`src/rtl/mem_stage_ctrl.sv`:
```
// MEM-stage controller: resolves branch select, runs loads/stores over a req/ack
// data-memory bus with timeout, stalls the pipe while busy and registers MEM/WB.
module mem_stage_ctrl #(
  parameter int unsigned MAX_WAIT = 15
) (
  input  logic        CLK,
  input  logic        RST_N,
  input  logic        regWriteM,
  input  logic        MemToRegM,
  input  logic        MemWriteM,
  input  logic        BranchM,
  input  logic        ZeroM,
  input  logic [31:0] ALUOutM,
  input  logic [31:0] WriteDataM,
  input  logic [4:0]  WriteRegM,
  input  logic [31:0] PCBranchM,
  output logic        PCSrcM,
  output logic [31:0] PCBranchOut,
  output logic        StallM,
  output logic        dmem_req,
  output logic        dmem_we,
  output logic [31:0] dmem_addr,
  output logic [31:0] dmem_wdata,
  input  logic [31:0] dmem_rdata,
  input  logic        dmem_ack,
  output logic        regWriteW,
  output logic        MemToRegW,
  output logic [31:0] ReadDataW,
  output logic [31:0] ALUOutW,
  output logic [4:0]  WriteRegW,
  output logic        align_err,
  output logic        bus_err
);

  typedef enum logic {IDLE, BUSY} state_e;

  localparam logic [7:0] WAIT_LAST = 8'(MAX_WAIT - 1);

  state_e      state_q, state_d;
  logic [7:0]  wait_cnt_q, wait_cnt_d;
  logic        dmem_req_q, dmem_req_d;
  logic        dmem_we_q, dmem_we_d;
  logic [31:0] dmem_addr_q, dmem_addr_d;
  logic [31:0] dmem_wdata_q, dmem_wdata_d;
  logic        reg_write_w_q, reg_write_w_d;
  logic        mem_to_reg_w_q, mem_to_reg_w_d;
  logic [31:0] read_data_w_q, read_data_w_d;
  logic [31:0] alu_out_w_q, alu_out_w_d;
  logic [4:0]  write_reg_w_q, write_reg_w_d;
  logic        align_err_q, align_err_d;
  logic        bus_err_q, bus_err_d;
  logic        stall;

  logic memop, is_load, misaligned, wait_expired, wb_reg_write;

  // A combined load+store is executed as a store and never writes back.
  assign memop        = MemWriteM | MemToRegM;
  assign is_load      = MemToRegM & ~MemWriteM;
  assign wb_reg_write = regWriteM & ~(MemWriteM & MemToRegM);
  assign misaligned   = (ALUOutM[1:0] != 2'b00);
  assign wait_expired = (wait_cnt_q == WAIT_LAST);

  always_ff @(posedge CLK or negedge RST_N) begin
    if (!RST_N) state_q <= IDLE;
    else        state_q <= state_d;
  end

  always_comb begin
    state_d = state_q;
    unique case (state_q)
      IDLE: if (memop && !misaligned) state_d = BUSY;
      BUSY: if (dmem_ack || wait_expired) state_d = IDLE;
      default: state_d = IDLE;
    endcase
  end

  always_comb begin
    stall          = 1'b0;
    wait_cnt_d     = '0;
    dmem_req_d     = dmem_req_q;
    dmem_we_d      = dmem_we_q;
    dmem_addr_d    = dmem_addr_q;
    dmem_wdata_d   = dmem_wdata_q;
    reg_write_w_d  = 1'b0;
    mem_to_reg_w_d = 1'b0;
    read_data_w_d  = read_data_w_q;
    alu_out_w_d    = alu_out_w_q;
    write_reg_w_d  = write_reg_w_q;
    align_err_d    = 1'b0;
    bus_err_d      = 1'b0;
    unique case (state_q)
      IDLE: begin
        if (memop && misaligned) begin
          align_err_d    = 1'b1;
          mem_to_reg_w_d = is_load;
          alu_out_w_d    = ALUOutM;
          write_reg_w_d  = WriteRegM;
        end else if (memop) begin
          stall        = 1'b1;
          dmem_req_d   = 1'b1;
          dmem_we_d    = MemWriteM;
          dmem_addr_d  = ALUOutM;
          dmem_wdata_d = WriteDataM;
        end else begin
          reg_write_w_d  = regWriteM;
          mem_to_reg_w_d = MemToRegM;
          alu_out_w_d    = ALUOutM;
          write_reg_w_d  = WriteRegM;
        end
      end
      BUSY: begin
        // Ack takes priority over a timeout landing on the same edge.
        if (dmem_ack) begin
          dmem_req_d     = 1'b0;
          reg_write_w_d  = wb_reg_write;
          mem_to_reg_w_d = is_load;
          alu_out_w_d    = ALUOutM;
          write_reg_w_d  = WriteRegM;
          if (is_load) read_data_w_d = dmem_rdata;
        end else if (wait_expired) begin
          dmem_req_d     = 1'b0;
          bus_err_d      = 1'b1;
          mem_to_reg_w_d = is_load;
          alu_out_w_d    = ALUOutM;
          write_reg_w_d  = WriteRegM;
        end else begin
          stall      = 1'b1;
          wait_cnt_d = wait_cnt_q + 8'd1;
        end
      end
      default: ;
    endcase
  end

  always_ff @(posedge CLK or negedge RST_N) begin
    if (!RST_N) begin
      wait_cnt_q     <= '0;
      dmem_req_q     <= 1'b0;
      dmem_we_q      <= 1'b0;
      dmem_addr_q    <= '0;
      dmem_wdata_q   <= '0;
      reg_write_w_q  <= 1'b0;
      mem_to_reg_w_q <= 1'b0;
      read_data_w_q  <= '0;
      alu_out_w_q    <= '0;
      write_reg_w_q  <= '0;
      align_err_q    <= 1'b0;
      bus_err_q      <= 1'b0;
    end else begin
      wait_cnt_q     <= wait_cnt_d;
      dmem_req_q     <= dmem_req_d;
      dmem_we_q      <= dmem_we_d;
      dmem_addr_q    <= dmem_addr_d;
      dmem_wdata_q   <= dmem_wdata_d;
      reg_write_w_q  <= reg_write_w_d;
      mem_to_reg_w_q <= mem_to_reg_w_d;
      read_data_w_q  <= read_data_w_d;
      alu_out_w_q    <= alu_out_w_d;
      write_reg_w_q  <= write_reg_w_d;
      align_err_q    <= align_err_d;
      bus_err_q      <= bus_err_d;
    end
  end

  assign PCSrcM      = BranchM & ZeroM;
  assign PCBranchOut = PCBranchM;
  assign StallM      = stall;
  assign dmem_req    = dmem_req_q;
  assign dmem_we     = dmem_we_q;
  assign dmem_addr   = dmem_addr_q;
  assign dmem_wdata  = dmem_wdata_q;
  assign regWriteW   = reg_write_w_q;
  assign MemToRegW   = mem_to_reg_w_q;
  assign ReadDataW   = read_data_w_q;
  assign ALUOutW     = alu_out_w_q;
  assign WriteRegW   = write_reg_w_q;
  assign align_err   = align_err_q;
  assign bus_err     = bus_err_q;

endmodule
```
`config.mk`:
```
export PLATFORM = asap7
export DESIGN_NAME = mem_stage_ctrl
export DESIGN_NICKNAME = d
export VERILOG_FILES = /design/src/rtl/mem_stage_ctrl.sv
export SDC_FILE = /design/constraint.sdc
export NUM_CORES = 1
export LEC_CHECK = 0
export BUFFER_PORTS_ARGS = -buffer_cell BUFx4_ASAP7_75t_R
export CELL_PAD_IN_SITES_DETAIL_PLACEMENT = 0
export CELL_PAD_IN_SITES_GLOBAL_PLACEMENT = 1
export CORE_AREA = 3 3 19.8 20
export CORNER = TC
export CTS_BUF_LIST = BUFx8_ASAP7_75t_R
export DETAILED_ROUTE_END_ITERATION = 10
export DIE_AREA = 0 0 22.8 23
export GPL_ROUTABILITY_DRIVEN = 0
export HOLD_SLACK_MARGIN = 10.0
export PLACE_DENSITY = 0.73
export SLEW_MARGIN = 10
export SYNTH_ARGS = -nofsm -noshare
export SYNTH_HDL_FRONTEND = slang
export SYNTH_SLANG_ARGS = --single-unit
```
`constraint.sdc`:
```
# times in ps, capacitances in fF
create_clock -name CLK -period 280 [get_ports CLK]
set_input_delay 14 -clock CLK [delete_from_list [all_inputs] [get_ports CLK]]
set_output_delay 14 -clock CLK [all_outputs]
set_load 1 [all_outputs]
```
Word-level counts from Yosys, hierarchy flattened
Cells that the tools add are included.
{"block": "word_totals", "ff_bits": 148, "latch_bits": 0, "mem_bits_rw": 0, "rom_bits": 0, "input_bits": 141, "out_inout_bits": 173, "word_cells": 77, "mem_count": 0}
{"block": "op_classes", "add_sub_neg": 1, "mul": 0, "div": 0, "n_lt_le_gt_ge": 0, "n_eq_ne": 5, "n_shift": 0, "mux": 40, "bitwise": 9, "reduce_logical": 9}
{"op": "$mux W32", "n": 4}
{"op": "$pmux W32 S2", "n": 1}
{"op": "$mux W8", "n": 3}
{"op": "$mux W1", "n": 22}
{"op": "$mux W5", "n": 4}
{"op": "$pmux W1 S2", "n": 5}
{"op": "$pmux W5 S2", "n": 1}
{"op": "$reduce_and A3 Y1", "n": 3}
{"op": "$add A8 B1 Y8 const B", "n": 1}
{"op": "$eq A8 B4 Y1 const B", "n": 1}
{"op": "$and A1 B1 Y1", "n": 4}
{"op": "$ne A2 B2 Y1 const B", "n": 2}
{"op": "$not A1 Y1", "n": 4}
{"op": "$ne A3 B2 Y1 const B", "n": 1}
{"op": "$ne A3 B3 Y1 const B", "n": 1}
{"op": "$logic_and A1 B1 Y1", "n": 2}
{"op": "$reduce_and A2 Y1", "n": 1}
{"op": "$reduce_bool A2 Y1", "n": 1}
{"op": "$logic_not A1 Y1", "n": 1}
{"op": "$logic_or A1 B1 Y1", "n": 1}
{"op": "$or A1 B1 Y1", "n": 1}

Logic depth before layout (Yosys ltp)
Gate-level depths: netlist of the first run.
{"block": "logic_depth", "depth_word": 5, "mapped_depth": 7, "mapped_depth_nobuf": 4}

Worst setup path after synthesis of the first run
OpenSTA, ideal clock, no wires.
{"block": "synth_path", "kind": "register -> register", "from": "reg state_q", "to": "reg alu_out_w_q[22] (netlist: ALUOutW[22])", "arrival_time_ps": 237.2, "required_time_ps": 252.2, "slack_ps": 15.0, "path_stages_with_launch": 8, "n_path_buf": 3, "synth_period_minus_slack_ps": 265.0, "path_cell_list": "DFFASRHQNx1 -> INVx2 -> OR4x1 -> BUFx3 -> OA21x2 -> BUFx6f -> BUFx12f -> OAI22x1"}
{"block": "synth_via", "elab_chain_len": 3, "word_cells_on_any_way": 5, "classes_between": "2 x eq/ne; 1 x mux; 1 x bitwise; 1 x reduce/logical"}
{"element": "from (decl)", "line_no": "39", "source": "state_e state_q, state_d;"}
{"element": "from (signal assigned)", "line_no": "65", "source": "else state_q <= state_d;"}
{"element": "$not A1 Y1 (no line)"}
{"element": "$ne A3 B3 Y1 (no line)"}
{"element": "$reduce_and A2 Y1 (no line)"}
{"element": "to (signal assigned)", "line_no": "158", "source": "alu_out_w_q <= alu_out_w_d;"}
{"element": "to (decl)", "line_no": "48", "source": "logic [31:0] alu_out_w_q, alu_out_w_d;"}
Parallel ways exist; a longest one is shown, timed or not.
A chain may end at the register's enable or synchronous reset.

Worst setup path after layout of the first run
{"block": "layout_path", "from": "reg state_q", "to": "reg dmem_addr_q[31] (netlist: dmem_addr[31])"}
{"block": "layout_via", "elab_chain_len": 2}
{"element": "$not A1 Y1 (no line)"}
{"element": "$reduce_and A3 Y1 (no line)"}
{"element": "to (signal assigned)", "line_no": "153", "source": "dmem_addr_q <= dmem_addr_d;"}
{"element": "to (decl)", "line_no": "43", "source": "logic [31:0] dmem_addr_q, dmem_addr_d;"}
No other way between the ends.

==> results.tsv, run 1 <==
metric	value	unit
status	finished, violations left	
failing checks	setup timing	
Worst Hold Slack	14.15	ps
TritonCTS buffer count	17	
worst-path fanout max	71	
Reg clk slew, reported paths	18	ps
vias in the first global route	7595	
synthesized-area fraction occupied by adder cells	0	
post-route setup slack	-26.27	ps
Post-Syn Area	97.51	um^2
worst-case clock buffer depth	2	
clk root buf	BUFx8	
crit start category	register	
Synth area leaders	DFFASRHQNx1 58%, AO21x1 8.3%, INVx1 6.5%	
Syn. warnings	1	
synth unique cells	28	
Peak VDD IR	4.540	mV
hold path cells	4	
final setup fails	17	
Crit. End Element	register	
#FFs+latches synth	148	
max cap viols	0	
Avg Synthesized Cell Area	0.1458	um^2
Clock Skew	4.928	ps
Worst Hold Class	input port to register	
final WL	3049	um
area grow syn2layout	56.03	%
Vias per Instance	5.680	
Synth area leader	DFFASRHQNx1	
DP Wirelength	2298	um
Clk Latency, worst-skew pair	64	ps
Seq/Total Area, Yosys	0.5754	
H-tree Lvls	4	
top-area cell type share of the netlist area	0.5754	
Rows	62	
Ports	314	
Cell Pwr Density	12600	nW/um^2
Overall Power	0.001917	W
crit path DAT	363	ps
Post-Synthesis Cells	669	
Layout Nets	1420	
fin cells	1414	
Die ar.	524.4	um^2
post-synthesis xor/xnor area fraction	0.003289	
Port Buffers	249	
DR vias	8031	
share of layout cells above drive strength 1	0.4876	
1st-iter DRT viols	166	
CTS tree	done	
simple logic cell fraction of the synthesized area	0.1516	
Die Wd	22.80	um
Die Y	23	um
pre-CTS setup slack	23.89	ps
GRT Overall Usage	0.06943	
Slew @ Worst Pin	209.5	ps
fin area	152.1	um^2
slew margin rel.	0.3452	
WL/cell	2.156	um
Final Cycle Share	1.094	
Worst Path Required	337	ps
ANT cells	0	
R2R cell count	5	
post-route ant nets	0	
Initial Util	0.3480	
clock sinks	148	
Placed Cells	1145	
DR pass1 iterations	4	
first-pass GRT wire length	4486	um
Hold Vio Cnt, Final	0	
critical path class	register to register	
drt drc	0	
Static Leak	114.2	nW
compound-cell area share of the yosys netlist	0.1492	
total gr overflow	0	
FMAX	3265	MHz
post-layout minimum cycle time	306.3	ps
largest family of logic cells by synthesized area	simple AND/OR/NAND/NOR gates	
core area	280.2	um^2
fin. max-slew vios	0	
pin count of the biggest net entering global routing	71	
Placed Area	130.2	um^2
-- worst max-delay path, cell delays in order (launching register included) --
cell and delay (ps):
DFFASRHQNx1 64, INVx2 11, OR4x1 49, BUFx24 36
BUFx4 69, AO21x1 24
-- flip-flops by register name, indices dropped and copies added (netlist names) --
name and count:
WriteRegW 5, align_err 1, ReadDataW 32, ALUOutW 32
dmem_wdata 32, dmem_addr 32, dmem_we 1, dmem_req 1
bus_err 1, regWriteW 1, wait_cnt_q 8, state_q 1
MemToRegW 1
-- per-layer routing --
metal | GRT usage | routed length (um)
M2 | 0.1266 | 1027
M3 | 0.1351 | 1395
M4 | 0.04096 | 348
M5 | 0.03910 | 273
M6 | 0.001029 | 4
M7 | 0 | 0
-- power breakdown --
group	internal, W	switching [W]	total (W)
Clock	0.000254	0.000230	0.000485
Sequential	0.000685	0.0000669	0.000752
Combinational	0.000405	0.000275	0.000681
Total	0.00134	0.000573	0.00192
-- layout by cell type, fill, tap and decap left out, types with 2 or more instances in the layout --
cell	instances
OAI22x1	35
AND3x1	6
BUFx6f	2
OR2x2	9
OA22x2	2
AND2x2	69
AND4x1	3
OR3x1	2
XOR2x2	2
INVx1	147
OA21x2	4
BUFx4	249
BUFx8	20
BUFx10	2
AO21x1	93
BUFx2	235
DFFASRHQNx1	148
INVx4	3
BUFx3	19
TIEHIx1	148
NAND2x1	39
INVx2	3
OA211x2	2
NOR2x1	35
INVx3	3
-- synthesized netlist by cell type --
| cell | n |
|---|---|
| AOI22x1 | 1 |
| XOR2x2 | 2 |
| OAI22x1 | 35 |
| AND4x1 | 3 |
| AND3x1 | 6 |
| OR2x2 | 9 |
| BUFx6f | 1 |
| NAND2x1 | 39 |
| OR5x1 | 1 |
| OAI21x1 | 1 |
| AND2x2 | 69 |
| OA21x2 | 4 |
| OA22x2 | 2 |
| AND4x2 | 1 |
| BUFx3 | 5 |
| BUFx2 | 57 |
| INVx2 | 1 |
| INVx1 | 146 |
| DFFASRHQNx1 | 148 |
| OR3x1 | 2 |
| AOI21x1 | 1 |
| OA211x2 | 2 |
| BUFx12f | 2 |
| OR4x1 | 1 |
| NOR2x1 | 35 |
| AO21x1 | 93 |
| TIEHIx1 | 1 |
| NOR2x2 | 1 |
-- final timing paths --
check / to / startpoint / slack, ps
max: dmem_addr[31]$_DFFE_PN0P_ / state_q$_DFF_PN0_ / -26
min: ReadDataW[6]$_DFFE_PN0P_ / dmem_rdata[6] / 14
max reg2reg: dmem_addr[31]$_DFFE_PN0P_ / state_q$_DFF_PN0_ / -26
min reg2reg: ALUOutW[7]$_DFFE_PN0P_ / ALUOutW[7]$_DFFE_PN0P_ / 57
max in group asynchronous: dmem_wdata[8]$_DFFE_PN0P_ / RST_N / 160
min in group asynchronous: ALUOutW[1]$_DFFE_PN0P_ / RST_N / 28
-- stage by stage --
step                TNS [ps]    util
floorplan                  0       -
global placement           0  0.4648
detailed placement         0  0.4648
CTS                        0  0.5368
global route          -157.5  0.5429
finish                -246.8  0.5429
-- final cells by class --
cell class / instances / area [um^2]
clock inverters: 10 / 0.7290
fillers: 1502 / 128.1
inverters: 147 / 6.459
tie cells: 148 / 6.474
multi-input cells: 308 / 29.66
clock buffers: 20 / 3.499
repair buffers: 509 / 45.61
well taps: 124 / 3.616
flip-flops and latches: 148 / 56.10
-- kinds of logic (layout without fill, tap and decap cells) --
logic type / count (synthesis) / count (layout)
buf+inv: 212 / 686
simple gates: 167 / 167
flops: 148 / 148
compound gates: 139 / 139
xor+xnor: 2 / 2
other cells: 1 / 148
-- repair_timing --
item | in CTS | in global routing
setup buffers | 3 | 0
cloned | 0 | 1
gates resized for setup | 1 | 3
pin swaps | 2 | 1
endpoints found under the hold margin | 180 | 21
hold buffers | 215 | 20
setup endpoints to repair | 1 | 17
Power figures use the tool's default switching activity.
==> run 2: changes to the inputs <==
--- a/config.mk
+++ b/config.mk
@@ -14,8 +14,9 @@
 export DETAILED_ROUTE_END_ITERATION = 10
 export DIE_AREA = 0 0 22.8 23
 export GPL_ROUTABILITY_DRIVEN = 0
+export GPL_TIMING_DRIVEN = 0
 export HOLD_SLACK_MARGIN = 10.0
-export PLACE_DENSITY = 0.73
+export PLACE_DENSITY = 0.76
 export SLEW_MARGIN = 10
 export SYNTH_ARGS = -nofsm -noshare
 export SYNTH_HDL_FRONTEND = slang
==> constraint.sdc (replaced) <==
# times in ps, capacitances in fF
create_clock -name CLK -period 281 [get_ports CLK]
set_input_delay 14.05 -clock CLK [delete_from_list [all_inputs] [get_ports CLK]]
set_output_delay 14.05 -clock CLK [all_outputs]
set_load 1 [all_outputs]
==> run 2 against run 1 <==
Effect of this change: the run still ends with setup timing unresolved; sequential cell count is the same; via count grew 2.6%; total power grew 0.89%; routed wire length grew 9.3%; critical path depth grew 1; combinational power grew 3.5%; first-iteration DRC count shrank 45%; setup slack gained 24 ps; clock skew shrank 0.64 ps; register-to-register slack gained 36 ps; count of clock-buffer cells in the layout is the same; sequential power shrank 0.5%; critical path type is now register to output pin.
==> results.tsv, run 2 (synthesized netlist as in run 1, its figures left out) <==
metric	value	unit
status	finished, violations left	
failing checks	setup timing	
max cap viols	0	
clk root buf	BUFx8	
Reg clk slew, reported paths	18	ps
final WL	3332	um
most common cell after layout, fill and taps aside	BUFx4	
post-route ant nets	0	
Final Cycle Share	1.007	
critical path class	register to output pin	
CTS tree	done	
core area	280.2	um^2
fin area	158.4	um^2
final setup fails	1	
Layout Nets	1487	
crit path DAT	269	ps
post-layout minimum cycle time	282.9	ps
Hold Vio Cnt, Final	0	
M3 WL	1486	um
Die Y	23	um
unrepaired setup endpoints after global routing	yes	
R2R cell count	8	
Worst Hold Slack	12.48	ps
crit path from	wait_cnt_q[6]$_DFF_PN0_	
crit start category	register	
Peak VDD IR	4.236	mV
fin. max-slew vios	0	
FMAX	3535	MHz
Crit. End Element	output pin	
Port Buffers	281	
crit path to	StallM	
fin cells	1482	
Clk Latency, worst-skew pair	63	ps
Placed Cells	1223	
Rows	62	
slew margin rel.	0.5773	
Slew @ Worst Pin	135.3	ps
RR Endpoint	ALUOutW[18]$_DFFE_PN0P_	
clock sinks	148	
Initial Util	0.3480	
Clock Skew	4.290	ps
reg2reg start	state_q$_DFF_PN0_	
TritonCTS buffer count	17	
routed wl M4	414	um
H-tree Lvls	4	
worst-path fanout max	3	
Worst Hold Class	input port to register	
pre-CTS setup slack	-16.90	ps
first-pass GRT wire length	4855	um
WL/cell	2.248	um
DR vias	8240	
Die Wd	22.80	um
area grow syn2layout	62.43	%
Overall Power	0.001934	W
ANT cells	0	
DR pass1 iterations	4	
Worst Path Required	267	ps
GRT Overall Usage	0.07535	
drt drc	0	
1st-iter DRT viols	91	
post-route setup slack	-1.861	ps
M2 wire length	1117	um
total gr overflow	0	
Reg2Reg Setup Slack	10	ps
share of layout cells above drive strength 1	0.5133	
Vias per Instance	5.560	
Cell Pwr Density	12210	nW/um^2
most frequent cells in the layout	279 x BUFx4, 268 x BUFx2, 148 x DFFASRHQNx1, 148 x TIEHIx1, 147 x INVx1	
DP Wirelength	2625	um
worst-case clock buffer depth	2	
pin count of the biggest net entering global routing	61	
Placed Area	137.1	um^2
Ports	314	
Die ar.	524.4	um^2
vias in the first global route	7980	
Static Leak	121.9	nW
[run 2: cell count changes in the layout (fill, tap and decap cells not counted), moves of 2 or more]
cell / before / now
BUFx2: 235 / 268
BUFx4: 249 / 279
INVx3: 3 / 6
BUFx10: 2 / 0
BUFx3: 19 / 21
INVx4: 3 / 1
[run 2: power breakdown]
part	switching, W	internal (W)	leakage (nW)
Sequential	0.0000652	0.000683	25.3
Combinational	0.000285	0.000420	91.2
Clock	0.000229	0.000253	5.52
[run 2: cell type report]
class	instances	area [um^2]
Inverter	147	6.488
Tap cell	124	3.616
Tie cell	148	6.474
Multi-Input combinational cell	308	29.66
Fill cell	1518	121.8
Sequential cell	148	56.10
Timing Repair Buffer	513	46.66
Clock buffer	20	3.499
Clock inverter	11	0.7436
Buffer	63	5.147
[run 2: worst min-delay path by stage]
stage | from | end | slack, ps | cells after the start
2_1_floorplan | RST_N | ALUOutW[0]$_DFFE_PN0P_ | -7 | 0
3_3_place_gp | regWriteM | regWriteW$_DFF_PN0_ | 46 | 2
3_5_place_dp | RST_N | dmem_wdata[16]$_DFFE_PN0P_ | 26 | 1
4_1_cts | ALUOutM[22] | dmem_addr[22]$_DFFE_PN0P_ | 10 | 4
5_1_grt | ALUOutM[26] | dmem_addr[26]$_DFFE_PN0P_ | 10 | 4
6_report | ALUOutM[9] | dmem_addr[9]$_DFFE_PN0P_ | 12 | 4
[run 2: stage by stage]
stage / setup TNS, ps / utilization
3_5_place_dp: -133.2 / 0.4893
5_1_grt: -13.34 / 0.5652
3_3_place_gp: -126.3 / 0.4862
6_report: -1.861 / 0.5652
2_1_floorplan: 0 / -
4_1_cts: -19.56 / 0.5617
[run 2: repair_timing]
item | CTS | global route
endpoints found under the setup margin | 41 | 41
gates resized for setup | 7 | 6
cloned | 0 | 0
setup buffers | 10 | 5
hold buffers | 206 | 9
pin swaps | 2 | 1
endpoints found under the hold margin | 226 | 9
[run 2: per-layer routing]
layer / vias up / global-route usage / part of all wire
M4: 205 / 0.04910 / 0.12
M1: 3210 / - / -
M3: 503 / 0.1423 / 0.45
M6: 0 / 0 / 0
M5: 0 / 0.04325 / 0.094
M7: - / 0 / 0
M2: 4322 / 0.1382 / 0.34
[run 2: worst max-delay path, stage by stage, from the launching register on]
cell,delay [ps]
DFFASRHQNx1,65
AND4x1,34
AND4x2,35
OA21x2,29
BUFx12f,20
INVx4,6
BUFx6f,15
==> run 3: changes to the inputs <==
--- a/config.mk
+++ b/config.mk
@@ -5,14 +5,15 @@
 export SDC_FILE = /design/constraint.sdc
 export NUM_CORES = 1
 export LEC_CHECK = 0
+export ABC_AREA = 1
 export BUFFER_PORTS_ARGS = -buffer_cell BUFx4_ASAP7_75t_R
 export CELL_PAD_IN_SITES_DETAIL_PLACEMENT = 0
 export CELL_PAD_IN_SITES_GLOBAL_PLACEMENT = 1
-export CORE_AREA = 3 3 19.8 20
+export CORE_AREA = 3 3 20.2 20.4
 export CORNER = TC
 export CTS_BUF_LIST = BUFx8_ASAP7_75t_R
 export DETAILED_ROUTE_END_ITERATION = 10
-export DIE_AREA = 0 0 22.8 23
+export DIE_AREA = 0 0 23.2 23.4
 export GPL_ROUTABILITY_DRIVEN = 0
 export GPL_TIMING_DRIVEN = 0
 export HOLD_SLACK_MARGIN = 10.0
==> run 3 against run 2 <==
Effect of this change: the run now ends clean; count of clock-buffer cells in the layout down 3; first-iteration DRC count up 130%; critical path depth up 3; clock skew up 0.55 ps; routed wire length up 6.9%; core utilization up 0.62 points; clock power up 2%; largest power group is now combinational logic; global-route usage up 0.26 points.
==> results.tsv, run 3 <==
metric	value	unit
DP Wirelength	2723	um
worst-path cell chain	BUFx3, BUFx3, INVx1, AND3x1, BUFx3, BUFx3, NOR2x1, AO21x1, BUFx2	
Die Y	23.40	um
Initial Util	0.3563	
Syn. warnings	1	
Rows	63	
worst-path fanout max	10	
area grow syn2layout	60.34	%
Die Wd	23.20	um
post-route ant nets	0	
Post-Syn Area	104.1	um^2
register area	56.10	um^2
routed wl M4	594	um
Peak VDD IR	4.055	mV
max cap viols	0	
Seq/Total Area, Yosys	0.5390	
#FFs+latches synth	148	
Synth area leader	DFFASRHQNx1	
clock sinks	148	
Static Leak	124.6	nW
unrepaired setup endpoints after global routing	yes	
slowest CP cell	DFFASRHQNx1	
Crit. End Element	register	
fin. max-slew vios	0	
Reg clk slew, reported paths	18	ps
first-pass GRT wire length	5255	um
Worst Hold Slack	12.12	ps
Synth area leaders	DFFASRHQNx1 54%, AO21x1 8.2%, INVx1 6.3%	
Port Buffers	281	
Avg Synthesized Cell Area	0.1428	um^2
setup TNS	0	ps
CTS tree	done	
Reg2Reg Setup Slack	4	ps
clk root buf	BUFx8	
Multi-input gate area	35.20	um^2
Ports	314	
Clk Latency, worst-skew pair	64	ps
Worst path max stage delay	61	ps
status	finished, final reports clean	
Die ar.	542.9	um^2
Slew @ Worst Pin	165.0	ps
Primary FF master, synth	DFFASRHQNx1	
Post-Synthesis Cells	729	
buffer and inverter count on the worst path	6	
final WL	3561	um
worst-case clock buffer depth	2	
share of layout cells above drive strength 1	0.4542	
1st-iter DRT viols	206	
FMAX	3605	MHz
dominant cell by count in the synthesized netlist	INVx1	
FFs w/ async S/R, synth	1.000	
fill count	1589	
drt drc	0	
Clock Skew	4.835	ps
DR vias	9038	
core area	292.1	um^2
Cell Pwr Density	11910	nW/um^2
synth unique cells	24	
vias in the first global route	8768	
H-tree Lvls	4	
crit path DAT	336	ps
crit start category	register	
GRT Overall Usage	0.07795	
total gr overflow	0	
CP most frequent cell	BUFx3	
critical path class	register to register	
DR pass1 iterations	4	
most common cell after layout, fill and taps aside	BUFx2	
Commonest cells post-synth	149 x INVx1, 148 x DFFASRHQNx1, 97 x AO21x1, 69 x AND3x1, 53 x BUFx2	
top-area cell type share of the netlist area	0.5390	
Hold Vio Cnt, Final	0	
final setup fails	0	
slew margin rel.	0.4844	
M2 wire length	1170	um
TritonCTS buffer count	17	
Layout Nets	1568	
CP top delay family	buffers and inverters	
post-layout minimum cycle time	277.4	ps
M3 WL	1545	um
Final Cycle Share	0.9872	
Worst Path Required	340	ps
WL/cell	2.274	um
pin count of the biggest net entering global routing	61	
most frequent cells in the layout	295 x BUFx2, 280 x BUFx4, 150 x INVx1	
Worst Hold Class	input port to register	
Vias per Instance	5.771	
ANT cells	0	
## run 3: per-layer routing
layer | vias up | track usage
M7 | - | 0
M6 | 2 | 0
M5 | 2 | 0.03334
M4 | 172 | 0.06286
M3 | 614 | 0.1406
M2 | 4778 | 0.1504
M1 | 3470 | -
## run 3: kinds of logic (layout without fill, tap and decap cells)
| logic type | count (synthesis) | count (layout) | share of synthesized area |
|---|---|---|---|
| flip-flops | 148 | 148 | 0.5390 |
| other | 1 | 148 | 0.0004202 |
| AND/OR/NAND/NOR | 211 | 211 | 0.2054 |
| AO/OA/AOI/OAI | 141 | 141 | 0.1307 |
| XOR/XNOR | 1 | 1 | 0.001541 |
| buffers and inverters | 227 | 791 | 0.1230 |
## run 3: power by group
part	internal (W)	leakage [nW]	total (W)	switching (W)
clock network	0.000232	5.58	0.000492	0.000260
logic	0.000436	93.8	0.000758	0.000322
registers	0.000681	25.2	0.000738	0.0000564
## run 3: area by class of cell
type,count,area share
clock inverter,15,0.01040
tie,148,0.03879
buffer,73,0.03564
tap,126,0.02201
timing repair buffer,535,0.2884
inverter,151,0.03992
sequential,148,0.3362
clock buffer,17,0.01782
multi-input combinational,353,0.2109
## run 3: path summary, 6_finish.rpt
path | startpoint | to | cells after the start
max | state_q$_DFF_PN0_ | ReadDataW[27]$_DFFE_PN0P_ | 9
min | MemToRegM | regWriteW$_DFF_PN0_ | 5
max reg2reg | state_q$_DFF_PN0_ | ReadDataW[27]$_DFFE_PN0P_ | 9
min reg2reg | dmem_req$_DFFE_PN0P_ | dmem_req$_DFFE_PN0P_ | 1
max in group asynchronous | RST_N | dmem_addr[22]$_DFFE_PN0P_ | 5
min in group asynchronous | RST_N | ReadDataW[27]$_DFFE_PN0P_ | 5
## run 3: stage by stage
stage,area [um^2],power (W),setup slack [ps],util,cells
2_1_floorplan,110.5,0.001080,39.76,-,876
3_3_place_gp,142.9,0.001434,-4.658,0.4891,1283
3_5_place_dp,143.8,0.001440,-3.536,0.4922,1285
4_1_cts,165.7,0.002003,2.752,0.5672,1551
5_1_grt,166.9,0.002072,-7.708,0.5714,1566
6_report,166.9,0.001988,3.596,0.5714,1566
## run 3: worst min-delay path, cell delays in order
cell	delay (ps)
BUFx2	14
BUFx4	23
NAND2x1	8
AND4x1	16
BUFx2	17
## run 3: what timing repair did
action | in CTS | in global routing
setup endpoints to repair | 34 | 48
hold endpoints to repair | 172 | 14
resized for setup | 3 | 3
setup buffers | 8 | 1
hold buffers | 229 | 14
pin swaps | 1 | 0
